--- src/rtl/sr_cmd_debouncer.sv ---
// sr_cmd_debouncer: synchronise, debounce and edge-detect two buttons into exclusive S/R pulses.
// Define SR_REQ_QUEUE_EN to hold one request that arrives while busy instead of dropping it.
module sr_cmd_debouncer #(
    parameter int DEBOUNCE_CYCLES = 16,
    parameter int PULSE_WIDTH     = 2,
    parameter int GAP_CYCLES      = 1,
    parameter int CNT_W           = 8
) (
    input  logic clk,
    input  logic reset,
    input  logic set_btn,
    input  logic clr_btn,
    output logic S,
    output logic R,
    output logic busy,
    output logic conflict,
    output logic overrun
);
    typedef enum logic [1:0] {IDLE, SET_PULSE, CLR_PULSE, GAP} state_t;

    state_t state, nxt;
    logic [1:0] sync0, sync1, lvl, lvl_d, req, pend;
    logic [CNT_W-1:0] cnt;
    logic set_req, clr_req, ovr_nxt, s_nxt, r_nxt;

    assign set_req = req[0];
    assign clr_req = req[1];

    always_ff @(posedge clk) begin
        if (!reset) begin
            sync0 <= '0;
            sync1 <= '0;
            lvl_d <= '0;
            req   <= '0;
        end else begin
            sync0 <= {clr_btn, set_btn};
            sync1 <= sync0;
            lvl_d <= lvl;
            req   <= lvl & ~lvl_d;
        end
    end

    for (genvar i = 0; i < 2; i++) begin : g_db
        logic l;
        logic [CNT_W-1:0] c;
        always_ff @(posedge clk) begin
            if (!reset) begin
                c <= '0;
                l <= 1'b0;
            end else if (sync1[i] == l) c <= '0;
            else if (c == CNT_W'(DEBOUNCE_CYCLES - 1)) begin
                c <= '0;
                l <= ~l;
            end else c <= c + 1'b1;
        end
        assign lvl[i] = l;
    end

    always_ff @(posedge clk) begin
        if (!reset) begin
            state <= IDLE;
            cnt   <= '0;
        end else begin
            state <= nxt;
            cnt   <= (nxt != state || state == IDLE) ? '0 : cnt + 1'b1;
        end
    end

    // Clear wins over set in IDLE; a pending slot entry counts as a live request.
    always_comb begin
        nxt = state;
        case (state)
            IDLE:                 nxt = (clr_req | pend[1]) ? CLR_PULSE : (set_req | pend[0]) ? SET_PULSE : IDLE;
            SET_PULSE, CLR_PULSE: if (cnt == CNT_W'(PULSE_WIDTH - 1)) nxt = (GAP_CYCLES == 0) ? IDLE : GAP;
            default:              if (cnt == CNT_W'(GAP_CYCLES - 1)) nxt = IDLE;
        endcase
    end

    always_comb begin
        busy  = state != IDLE;
        s_nxt = nxt == SET_PULSE;
        r_nxt = nxt == CLR_PULSE;
    end

`ifdef SR_REQ_QUEUE_EN
    logic [1:0] pend_nxt;
    always_comb begin
        pend_nxt = busy ? pend : 2'b00;
        ovr_nxt  = 1'b0;
        if (busy && clr_req) begin
            ovr_nxt  = pend[1];
            pend_nxt = 2'b10;
        end else if (busy && set_req) begin
            ovr_nxt  = |pend;
            pend_nxt = |pend ? pend : 2'b01;
        end
    end
    always_ff @(posedge clk) pend <= !reset ? 2'b00 : pend_nxt;
`else
    assign pend    = 2'b00;
    assign ovr_nxt = busy & (set_req | clr_req);
`endif

    always_ff @(posedge clk) begin
        if (!reset) begin
            S        <= 1'b0;
            R        <= 1'b0;
            conflict <= 1'b0;
            overrun  <= 1'b0;
        end else begin
            S        <= s_nxt;
            R        <= r_nxt;
            conflict <= set_req & clr_req;
            overrun  <= ovr_nxt;
        end
    end
endmodule

--- config.mk ---
export PLATFORM = asap7
export DESIGN_NAME = sr_cmd_debouncer
export DESIGN_NICKNAME = d
export VERILOG_FILES = /design/src/rtl/sr_cmd_debouncer.sv
export SDC_FILE = /design/constraint.sdc
export NUM_CORES = 1
export LEC_CHECK = 0
export BUFFER_PORTS_ARGS = -buffer_cell BUFx4_ASAP7_75t_R
export CAP_MARGIN = 25
export CORE_ASPECT_RATIO = 1.1
export CORE_MARGIN = 1.5
export CORE_UTILIZATION = 55
export CORNER = BC
export DETAILED_ROUTE_END_ITERATION = 6
export PLACE_DENSITY = 0.75
export SETUP_SLACK_MARGIN = 5.0
export SYNTH_ARGS = -nofsm -noshare
export SYNTH_HDL_FRONTEND = slang
export SYNTH_SLANG_ARGS = --single-unit
--- constraint.sdc ---
# times in ps, capacitances in fF
create_clock -name clk -period 200 [get_ports clk]
set_input_delay 20 -clock clk [delete_from_list [all_inputs] [get_ports clk]]
set_output_delay 20 -clock clk [all_outputs]
set_load 0.5 [all_outputs]
; ---- Yosys cells after proc, flatten, opt, wreduce, memory -nomap -nowiden
; Cells that the tools add are included.
[classes]
add_sub_neg = 3
n_eq_ne = 10
n_mux = 5
n_bitwise = 10
reduce_logical = 10
[op_table]
columns = op, count
row1 = adder 8 x 1 -> 8 bit (second input constant), 3
row2 = == test 8 x 4 -> 1 bit (second input constant), 2
row3 = == test 8 x 1 -> 1 bit (second input constant), 1
row4 = zero test 8 bit, 1
row5 = two-way mux 2 bit, 3
row6 = OR reduction 3 bit, 2
row7 = NOT 1 bit, 5
row8 = == test 2 x 1 -> 1 bit (second input constant), 2
row9 = == test 2 bit (second input constant), 2
row10 = one-hot mux 2 bit (2 select lines), 1
row11 = AND reduction 2 bit, 2
row12 = OR reduction 2 bit, 2
row13 = bitwise AND 1 bit, 2
row14 = bitwise AND 2 bit, 1
row15 = == test 1 bit, 2
row16 = zero test 2 bit, 1
row17 = inequality test 2 bit, 1
row18 = NOT 2 bit, 1
row19 = nonzero test 2 bit, 1
row20 = logical OR 1 bit, 1
row21 = two-way mux 1 bit, 1
row22 = bitwise OR 1 bit, 1
[totals]
register_bits = 40
inputBits = 4
output_inout_bits = 5
wordCells = 52

; ---- Longest topological paths before layout
; Gate-level depths: netlist of run 1.
[logic_depth]
depth_word = 6
ltp_mapped = 5
ltp_nobuf = 4

; ---- Worst setup path after synthesis of run 1
; No wires, ideal clock.
[synth_path]
path_type = reg-to-reg
start = register cnt[5]
end = register cnt[2]
arrival_ps = 158.7
t_required_ps = 184.6
slack_ps = 25.9
stages_incl_launch_ff = 5
path_cell_list = DFFHQNx1 -> AND4x2 -> AND4x1 -> AO211x2 -> AND4x2
[synth_via]
elab_chain_len = 6
word_cells_on_any_way = 8
classes_between = eq/ne (2) / mux (3) / reduce/logical (3)
[synth_lines]
columns = item, line
row1 = start: declaration, 23  ; logic [CNT_W-1:0] cnt;
row2 = start signal: assignment, 65  ; cnt <= (nxt != state || state == IDLE) ? '0 : cnt + 1'b1;
row3 = == test 8 x 1 -> 1 bit / zero test 8 bit (equally long branches), "74, 75"
row4 = two-way mux 2 bit (on tied branches), "74, 75"
row5 = one-hot mux 2 bit (2 select lines) *, 72  ; case (state)
row6 = inequality test 2 bit *, 65
row7 = logical OR 1 bit *, 65
row8 = OR reduction 2 bit (no line) *, --
; Mark *: on every way between the ends. The rest lies on a longest branch, timed or not.
; A chain may end at the register's enable or synchronous reset.

; ---- Final worst setup path of run 1
[layout_path]
start = register cnt[5]
end = register cnt[4]
; Same word-level chain as after synthesis.

==> results of run 1 <==
-- power breakdown --
part	internal (mW)	total (mW)	switching, mW
logic	0.0212	0.0443	0.0231
registers	0.307	0.310	0.00341
clock network	0.113	0.211	0.0976
total	0.441	0.565	0.124
-- layout make-up --
class | count | area, sq um | share of cell area (%)
Multi-Input combinational cell | 102 | 10.91 | 40.76
Clock buffer | 8 | 0.9477 | 3.542
Sequential cell | 40 | 11.66 | 43.60
Tap cell | 48 | 1.400 | 5.232
Timing Repair Buffer | 13 | 1.225 | 4.578
Inverter | 14 | 0.6124 | 2.289
-- logic make-up (layout without fill, tap and decap cells) --
| family | count (synthesis) | count (layout) | share of synthesized area (%) |
|---|---|---|---|
| flip-flops | 40 | 40 | 49.81 |
| XOR/XNOR | 12 | 12 | 8.219 |
| buffers and inverters | 17 | 35 | 3.611 |
| AO/OA/AOI/OAI | 17 | 17 | 9.029 |
| AND/OR/NAND/NOR | 73 | 73 | 29.33 |
-- per-layer routing --
metal	share of wire [%]	vias to the layer above	GRT usage [%]
M1	-	575	-
M2	37	722	8.815
M3	54	53	10.46
M4	6.0	8	2.163
M5	1.6	0	1.378
M6	0	0	0
M7	0	-	0
-- registers in the layout, indices dropped and copies added, names as in the netlist --
signal / flops
g_db.l: 2
g_db.c: 16
S: 1
req: 2
conflict: 1
sync1: 2
R: 1
cnt: 8
sync0: 2
lvl_d: 2
overrun: 1
state: 2
-- layout by cell type, fill, tap and decap left out, types with 7 or more instances in the layout --
cell type,netlist,routed
AND2x2,10,10
AND3x1,20,20
BUFx2,2,7
BUFx4,0,8
DFFHQNx1,40,40
INVx1,14,14
NAND2x1,12,12
OAI21x1,9,9
OR3x1,9,9
XOR2x2,12,12
-- Yosys cell counts, drive strengths merged --
library cell,instances,area share (%)
DFFHQN,40,50
AND3,25,9.7
INV,14,2.6
NAND2,12,4.5
XOR2,12,8.2
AND2,10,3.7
OAI21,9,4.5
OR3,9,3.4
AND4,6,2.9
BUF,3,1.0
NOR2,3,1.1
OA211,3,1.5
OR4,3,1.3
AND5,1,0.50
AO211,1,1.0
AO21,1,0.37
AOI211,1,0.75
AOI21,1,0.50
NAND3,1,0.68
NOR3,1,0.68
OA21,1,0.44
OR2,1,0.37
OR5,1,0.50
-- how the worst max path moves through the flow --
stage,startpoint,endpoint,cells past startpoint
after global routing,cnt[5],cnt[4],4
final,cnt[5],cnt[4],4
after global placement,cnt[5],cnt[2],4
after floorplan,cnt[5],cnt[2],4
after detailed placement,cnt[5],cnt[4],4
after CTS,cnt[5],cnt[4],4
-- timing repair --
item                                   CTS  global route
endpoints found under the hold margin    2             0
hold buffers                             2             0
resized for setup                        0             0
-- stage by stage --
| stage | utilization (%) | hold slack (ps) |
|---|---|---|
| 4_1_cts | 67.07 | 5.444 |
| 3_3_place_gp | 64.33 | 32.40 |
| 3_5_place_dp | 64.33 | 32.45 |
| 5_1_grt | 67.07 | 5.178 |
| 2_1_floorplan | - | 22.15 |
| 6_report | 67.07 | 6.263 |
==> results.toml, run 1 <==
[layout]
num_antenna_cells = 0
fin_cells = 225
drive_above_1_share_pct = 33.33
area_delta_synth_final_pct = 14.26
nets = 180
final_area_sq_um = 26.75
fill_cells = 223

[hold_path]
holdCritStartpoint = "reset"
hold_class = "input port to flop"
min_path_cells = 2
holdPathEnd = "g_db[0].c[1]"

[drt]
wl_m4_um = 19
m2_length_um = 118
vias = 1358
viasPerCell = 6.036
drc = 0
post_drt_wl_per_cell_um = 1.400
drt_iter0_drc = 15
wl_um = 315
postRouteAntennaNets = 0
dr_wl_m3_um = 171
dr.pass1.iters = 2

[grt]
grtUsageTotal_pct = 4.733
grt_max_degree = 20
grt_pass1_vias = 1356
grt-ovfl-total = 0
grt_pass1_wl_um = 567

[floorplanning]
row_count = 24
core-area_sq_um = 39.89
initial_utilization_pct = 58.70
pin_count = 9
dieWidth_um = 9.221
die_area_sq_um = 90.76
die_h_um = 9.843

[critical_path]
critPathCaptureType = "flop"
critPathRequiredTime_ps = 233
critical_path_class = "flop to flop"
cp_cell_sequence = "AND4x2 -> AND4x1 -> AO211x2 -> AND4x2"
path_buf_inv = 0
slowest_stage = "DFFHQNx1"
max_stage_delay_ps = 51
cpMostUsedCell = "AND4x2"
critical_path_arrival_ps = 211
crit_path_start_kind = "flop"
path_delay_family = "simple AND/OR/NAND/NOR gates"
path_max_fanout = 8
reg2reg_to = "cnt[4]"
rrSetupSlack_ps = 22
r2r_start = "cnt[5]"
r2r_cells = 4

[place]
routabilityCongestion = 0.4844
hpwl_um = 243
port_buffers = 8
dp_cells = 215
pre_cts_slack_ps = 18.45
placed_area_sq_um = 25.66

[clock_tree]
htreeDepth = 2
clkTransAtPathRegs_ps = 27
clk_latency_ps = 38
cts-root-buf = "BUFx2"
clock-sinks = 40
cts_buffers = 5
cts_max_path_buffers = 2
cts_setup_buffers = 0
cts_tree = "built"

[sta]
maxSlewHeadroom_pct = 86.10
clock_skew_ps = 2.967
fin_setup_tns_ps = 0
hold_violations = 0
drv_slew = 0
finalCritPeriodShare_pct = 88.93
tightestPinTransition_ps = 44.49
setup_ws_ps = 22.14
rsz0062_at_grt = "false"
timing.fmax_mhz = 5622
min_period_ps = 177.9
setup_viol = 0

[power]
p_per_area_nw_per_um2 = 21130
vdd_drop_max_v = 0.004502
cellLeakagePower_nw = 16.37
power_uw = 565.4

[status]
outcome = "complete, no violations"

[logic_synthesis]
synth_cell_type_count = 26
ys_seq_area_share_pct = 49.81
syn_area_sq_um = 23.42
synth_fp_nets = 163
yosys_warnings = 1
avgSynthCellArea_sq_um = 0.1473
netlist_instances = 159
ys_ff_latch = 40

[flow_run]
max-cap-violations = 0
Note: power is estimated with default switching activity, not from simulation.
==> run 2, diff against run 1 <==
--- a/config.mk
+++ b/config.mk
@@ -5,6 +5,7 @@
 export SDC_FILE = /design/constraint.sdc
 export NUM_CORES = 1
 export LEC_CHECK = 0
+export ABC_AREA = 1
 export BUFFER_PORTS_ARGS = -buffer_cell BUFx4_ASAP7_75t_R
 export CAP_MARGIN = 25
 export CORE_ASPECT_RATIO = 1.1
==> results.toml, run 2 <==
[flow_run]
max-cap-violations = 0

[status]
outcome = "complete, no violations"

[clock_tree]
cts_setup_buffers = 0
clock-sinks = 40
clkTransAtPathRegs_ps = 29
htreeDepth = 2
cts_buffers = 5
clk_latency_ps = 40
cts_tree = "built"
cts-root-buf = "BUFx2"
cts_max_path_buffers = 2

[drt]
drt_iter0_drc = 25
postRouteAntennaNets = 0
drc = 0
viasPerCell = 5.511
post_drt_wl_per_cell_um = 1.233
dr.pass1.iters = 2
wl_um = 328
vias = 1466

[critical_path]
critical_path_arrival_ps = 208
critical_path_class = "flop to flop"
critPathCaptureType = "flop"
critPathRequiredTime_ps = 233
crit_path_start_kind = "flop"
path_max_fanout = 8

[logic_synthesis]
synthDominantCellAreaShare_pct = 44.08
ys_async_sr_fraction_pct = 0
ys_dominant_reg_cell = "DFFHQNx1"
ys_ff_latch = 40
netlist_top_cells_count = "DFFHQNx1, NOR2x1, INVx1"
ys_seq_area_share_pct = 44.08
avgSynthCellArea_sq_um = 0.1337
synth_cell_type_count = 21
synth_area_leader_cell = "DFFHQNx1"
synth_fp_nets = 202
yosys_warnings = 1
netlist_instances = 198
syn_area_sq_um = 26.46
synth_area_leaders = "DFFHQNx1, NOR2x1, NAND2x1"
yosysMostFrequentCell = "DFFHQNx1"

[power]
cellLeakagePower_nw = 17.30
p_comb_share_pct = 2.5
internal_power_uw = 359.6
power_uw = 473.7
vdd_drop_max_v = 0.002659
swShare_pct = 24.08
p_switching_uw = 114.1
clkPwrFrac_pct = 33.7
p_per_area_nw_per_um2 = 16120
power_frac_seq_pct = 63.8

[place]
port_buffers = 8
dp_cells = 255
routabilityCongestion = 0.5392
hpwl_um = 264.6

[layout]
top_regs = "g_db.c (16), cnt (8)"
drive_above_1_share_pct = 19.16
area_delta_synth_final_pct = 11.02
largest_reg_flops = 16
fin_cells = 266
nets = 217
final_cell_mix = "DFFHQNx1, NOR2x1, INVx1"
num_antenna_cells = 0
fill_cells = 224
regMostFlops = "g_db.c"
layout_commonest_cell = "DFFHQNx1"
utilization_pct = 63.52

[sta]
drv_slew = 0
finalCritPeriodShare_pct = 87.64
tightestPinTransition_ps = 59.78
setup_viol = 0
rsz0062_at_grt = "false"
clock_skew_ps = 3.622
min_period_ps = 175.3
maxSlewHeadroom_pct = 81.32
whs_ps = 5.982
fin_setup_tns_ps = 0
hold_violations = 0
timing.fmax_mhz = 5705

[floorplanning]
initial_utilization_pct = 57.22
die_h_um = 10.27
die_area_sq_um = 98.76
core-area_sq_um = 46.25
dieWidth_um = 9.613
row_count = 26
pin_count = 9

[grt]
grt_pass1_wl_um = 576
grt-ovfl-total = 0
grt_max_degree = 14
grt_pass1_vias = 1482
grtUsageTotal_pct = 4.522

[hold_path]
hold_class = "input port to flop"
[run 2: changes by cell type after synthesis, sizes merged, moves of 3 or more]
| cell | change |
|---|---|
| NAND2 | +10 |
| OR4 | -3 |
| XOR2 | -8 |
| AOI21 | +11 |
| NOR2 | +30 |
| INV | +16 |
| NAND3 | +3 |
| AND3 | -18 |
| OR3 | -7 |
| AND4 | -6 |
| AO21 | +5 |
| NOR3 | +8 |
[run 2: timing repair]
action | CTS | global route
hold buffers | 3 | 0
gates resized for setup | 0 | 0
setup endpoints to repair | 0 | 0
hold endpoints to repair | 4 | 0
[run 2: kinds of logic (layout without fill, tap and decap cells)]
kind of cell | Yosys count | after routing | synth area share, %
and+or+nand+nor | 85 | 85 | 31.90
buffers and inverters | 33 | 49 | 6.226
AOI/OAI and AO/OA | 34 | 34 | 14.16
xor gates and xnor gates | 6 | 6 | 3.636
DFF | 40 | 40 | 44.08
[run 2: power groups by stage]
stage	logic (mW)	clock network, mW	registers, mW
4_1_cts	0.0117	0.162	0.302
3_5_place_dp	0.0104	0	0.314
5_1_grt	0.0120	0.172	0.303
3_3_place_gp	0.0103	0	0.314
2_1_floorplan	0.00832	0	0.314
6_report	0.0116	0.160	0.302
[run 2: final cells by class]
class	count	area, sq um	share of cell area (%)
multi-input cells	125	13.15	44.76
inverters	30	1.356	4.615
flip-flops and latches	40	11.66	39.70
well taps	52	1.516	5.161
clock buffers	6	0.4811	1.638
clock inverters	2	0.1750	0.5955
repair buffers	11	1.035	3.524
[run 2: per-layer routing]
layer / vias up / track usage, % / wire length (um)
M7: - / 0 / 0
M3: 32 / 9.623 / 176
M2: 776 / 8.390 / 126
M6: 0 / 0 / 0
M1: 648 / - / -
M4: 10 / 1.858 / 13
M5: 0 / 2.031 / 11
[run 2: worst max-delay path: stages (launching register included)]
cell	delay (ps)
DFFHQNx1	52
INVx1	16
NAND2x1	12
NOR2x1	10
NAND2x1	14
NOR2x1	15
OAI21x1	18
NAND2x2	18
NOR2x1	11
[run 2: path summary, 6_finish.rpt]
check           start       end  slack (ps)  cells past startpoint
max            cnt[0]    cnt[2]          25                      8
min           clr_btn  sync0[1]           6                      3
max reg2reg    cnt[0]    cnt[2]          25                      8
min reg2reg  sync0[0]  sync1[0]          33                      1
[run 2: through the flow]
step	instance area [sq um]	setup slack (ps)
CTS	29.38	24.75
global route	29.38	18.69
floorplan	26.46	34.65
finish	29.38	24.72
global placement	28.50	28.28
detailed placement	28.50	25.35
==> run 3, diff against run 2 <==
==> constraint.sdc (replaced) <==
# times in ps, capacitances in fF
create_clock -name clk -period 220 [get_ports clk]
set_input_delay 22 -clock clk [delete_from_list [all_inputs] [get_ports clk]]
set_output_delay 22 -clock clk [all_outputs]
set_load 0.5 [all_outputs]
==> results.toml, run 3 (synthesis results as in run 2) <==
[status]
outcome = "complete, no violations"

[critical_path]
worstSetupStartpoint = "g_db[0].c[0]"
crit_path_start_kind = "flop"
r2r_cells = 6
cp_cell_sequence = "NOR2x1 -> AND2x2 -> NAND2x1 -> NOR3x1 -> XOR2x2 -> NOR2x1"
critical_path_arrival_ps = 208
max_stage_delay_ps = 47
cpMostUsedCell = "NOR2x1"
critPathCaptureType = "flop"
critPathRequiredTime_ps = 254
slowest_stage = "DFFHQNx1"
path_max_fanout = 5
critical_path_class = "flop to flop"
r2r_start = "g_db[0].c[0]"

[layout]
area_delta_synth_final_pct = 13.66
final_area_sq_um = 30.08
num_antenna_cells = 0
top_regs = "g_db.c (16), cnt (8)"
nets = 217
largest_reg_flops = 16
layout_commonest_cell = "DFFHQNx1"
final_cell_mix = "DFFHQNx1, NOR2x1, INVx1"
fill_cells = 217
drive_above_1_share_pct = 19.16
seqCellArea_sq_um = 11.66
multiInputGateArea_sq_um = 13.15
regMostFlops = "g_db.c"

[sta]
hold_violations = 0
tightestPinTransition_ps = 62.18
min_period_ps = 174.4
timing.fmax_mhz = 5733
drv_slew = 0
fin_setup_tns_ps = 0
maxSlewHeadroom_pct = 80.57
whs_ps = 7.960
finalCritPeriodShare_pct = 79.28
rsz0062_at_grt = "false"
setup_viol = 0
clock_skew_ps = 3.305

[floorplanning]
core-area_sq_um = 46.25
die_area_sq_um = 98.76
die_h_um = 10.27
row_count = 26
initial_utilization_pct = 57.22
pin_count = 9
dieWidth_um = 9.613

[clock_tree]
clock-sinks = 40
cts_buffers = 5
cts_setup_buffers = 0
clkTransAtPathRegs_ps = 29
htreeDepth = 2
clk_latency_ps = 40
ctsResizeCount = 0
cts_tree = "built"
cts-root-buf = "BUFx2"
cts_max_path_buffers = 2

[drt]
post_drt_wl_per_cell_um = 1.289
dr.pass1.iters = 4
viasPerCell = 5.801
dr_wl_m3_um = 190
vias = 1543
m2_length_um = 127
drt_iter0_drc = 15
drc = 0
postRouteAntennaNets = 0
wl_um = 343
wl_m4_um = 16

[grt]
grt_pass1_vias = 1545
grt_pass1_wl_um = 596
grtUsageTotal_pct = 4.615
grt_max_degree = 14
grt-ovfl-total = 0

[hold_path]
holdCritStartpoint = "clr_btn"
hold_class = "input port to flop"
min_path_cells = 3

[flow_run]
max-cap-violations = 0

[place]
routabilityCongestion = 0.5393
hpwl_um = 271
placed_area_sq_um = 28.50
port_buffers = 8

[power]
p_per_area_nw_per_um2 = 18120
vdd_drop_max_v = 0.005067
cellLeakagePower_nw = 18.08
power_uw = 544.9
-- run 3: cell count changes in the layout (fill, tap and decap cells not counted) --
cell	change
BUFx24	+2
INVx3	-1
INVx5	-1
-- run 3: layer usage --
metal  up-vias  track usage (%)  part of all wire (%)
M3          49            10.30                    55
M5           0            2.155                   2.6
M2         829            8.270                    37
M7           -                0                     0
M4          17            1.478                   4.7
M6           0                0                     0
M1         648                -                     -
-- run 3: per-stage QoR --
stage / instances / util (%) / worst slack [ps]
global route: 266 / 65.04 / 39.73
finish: 266 / 65.04 / 45.57
floorplan: 198 / - / 54.65
CTS: 265 / 64.88 / 47.08
global placement: 255 / 61.63 / 48.31
detailed placement: 255 / 61.63 / 45.25
-- run 3: critical path, delay by kind of cell, from the launching register on --
family | cells | cell delay [ps]
XOR/XNOR | 1 | 26
flip-flops | 1 | 47
AND/OR/NAND/NOR | 5 | 94
-- run 3: report_power, final --
group / internal (mW) / switching (mW) / leakage, nW / total (mW)
registers: 0.274 / 0.00136 / 6.58 / 0.275
clock network: 0.162 / 0.0970 / 1.22 / 0.259
logic: 0.00494 / 0.00567 / 10.3 / 0.0106
-- run 3: what timing repair did --
action / 4_1_cts / 5_1_grt
hold endpoints to repair: 2 / 2
hold buffers: 2 / 1
setup endpoints to repair: 0 / 0
-- run 3: final timing paths --
check | end | slack, ps
hold reg to reg | sync1[0] | 33
setup / recovery | g_db[0].c[6] | 46
hold / removal | sync0[1] | 8
setup reg to reg | g_db[0].c[6] | 46
-- run 3: layout make-up --
class,instances,share of cell area [%]
multi-input combinational,125,43.72
timing repair buffer,11,3.442
sequential,40,38.78
inverter,30,4.508
clock buffer,8,4.508
tap,52,5.041
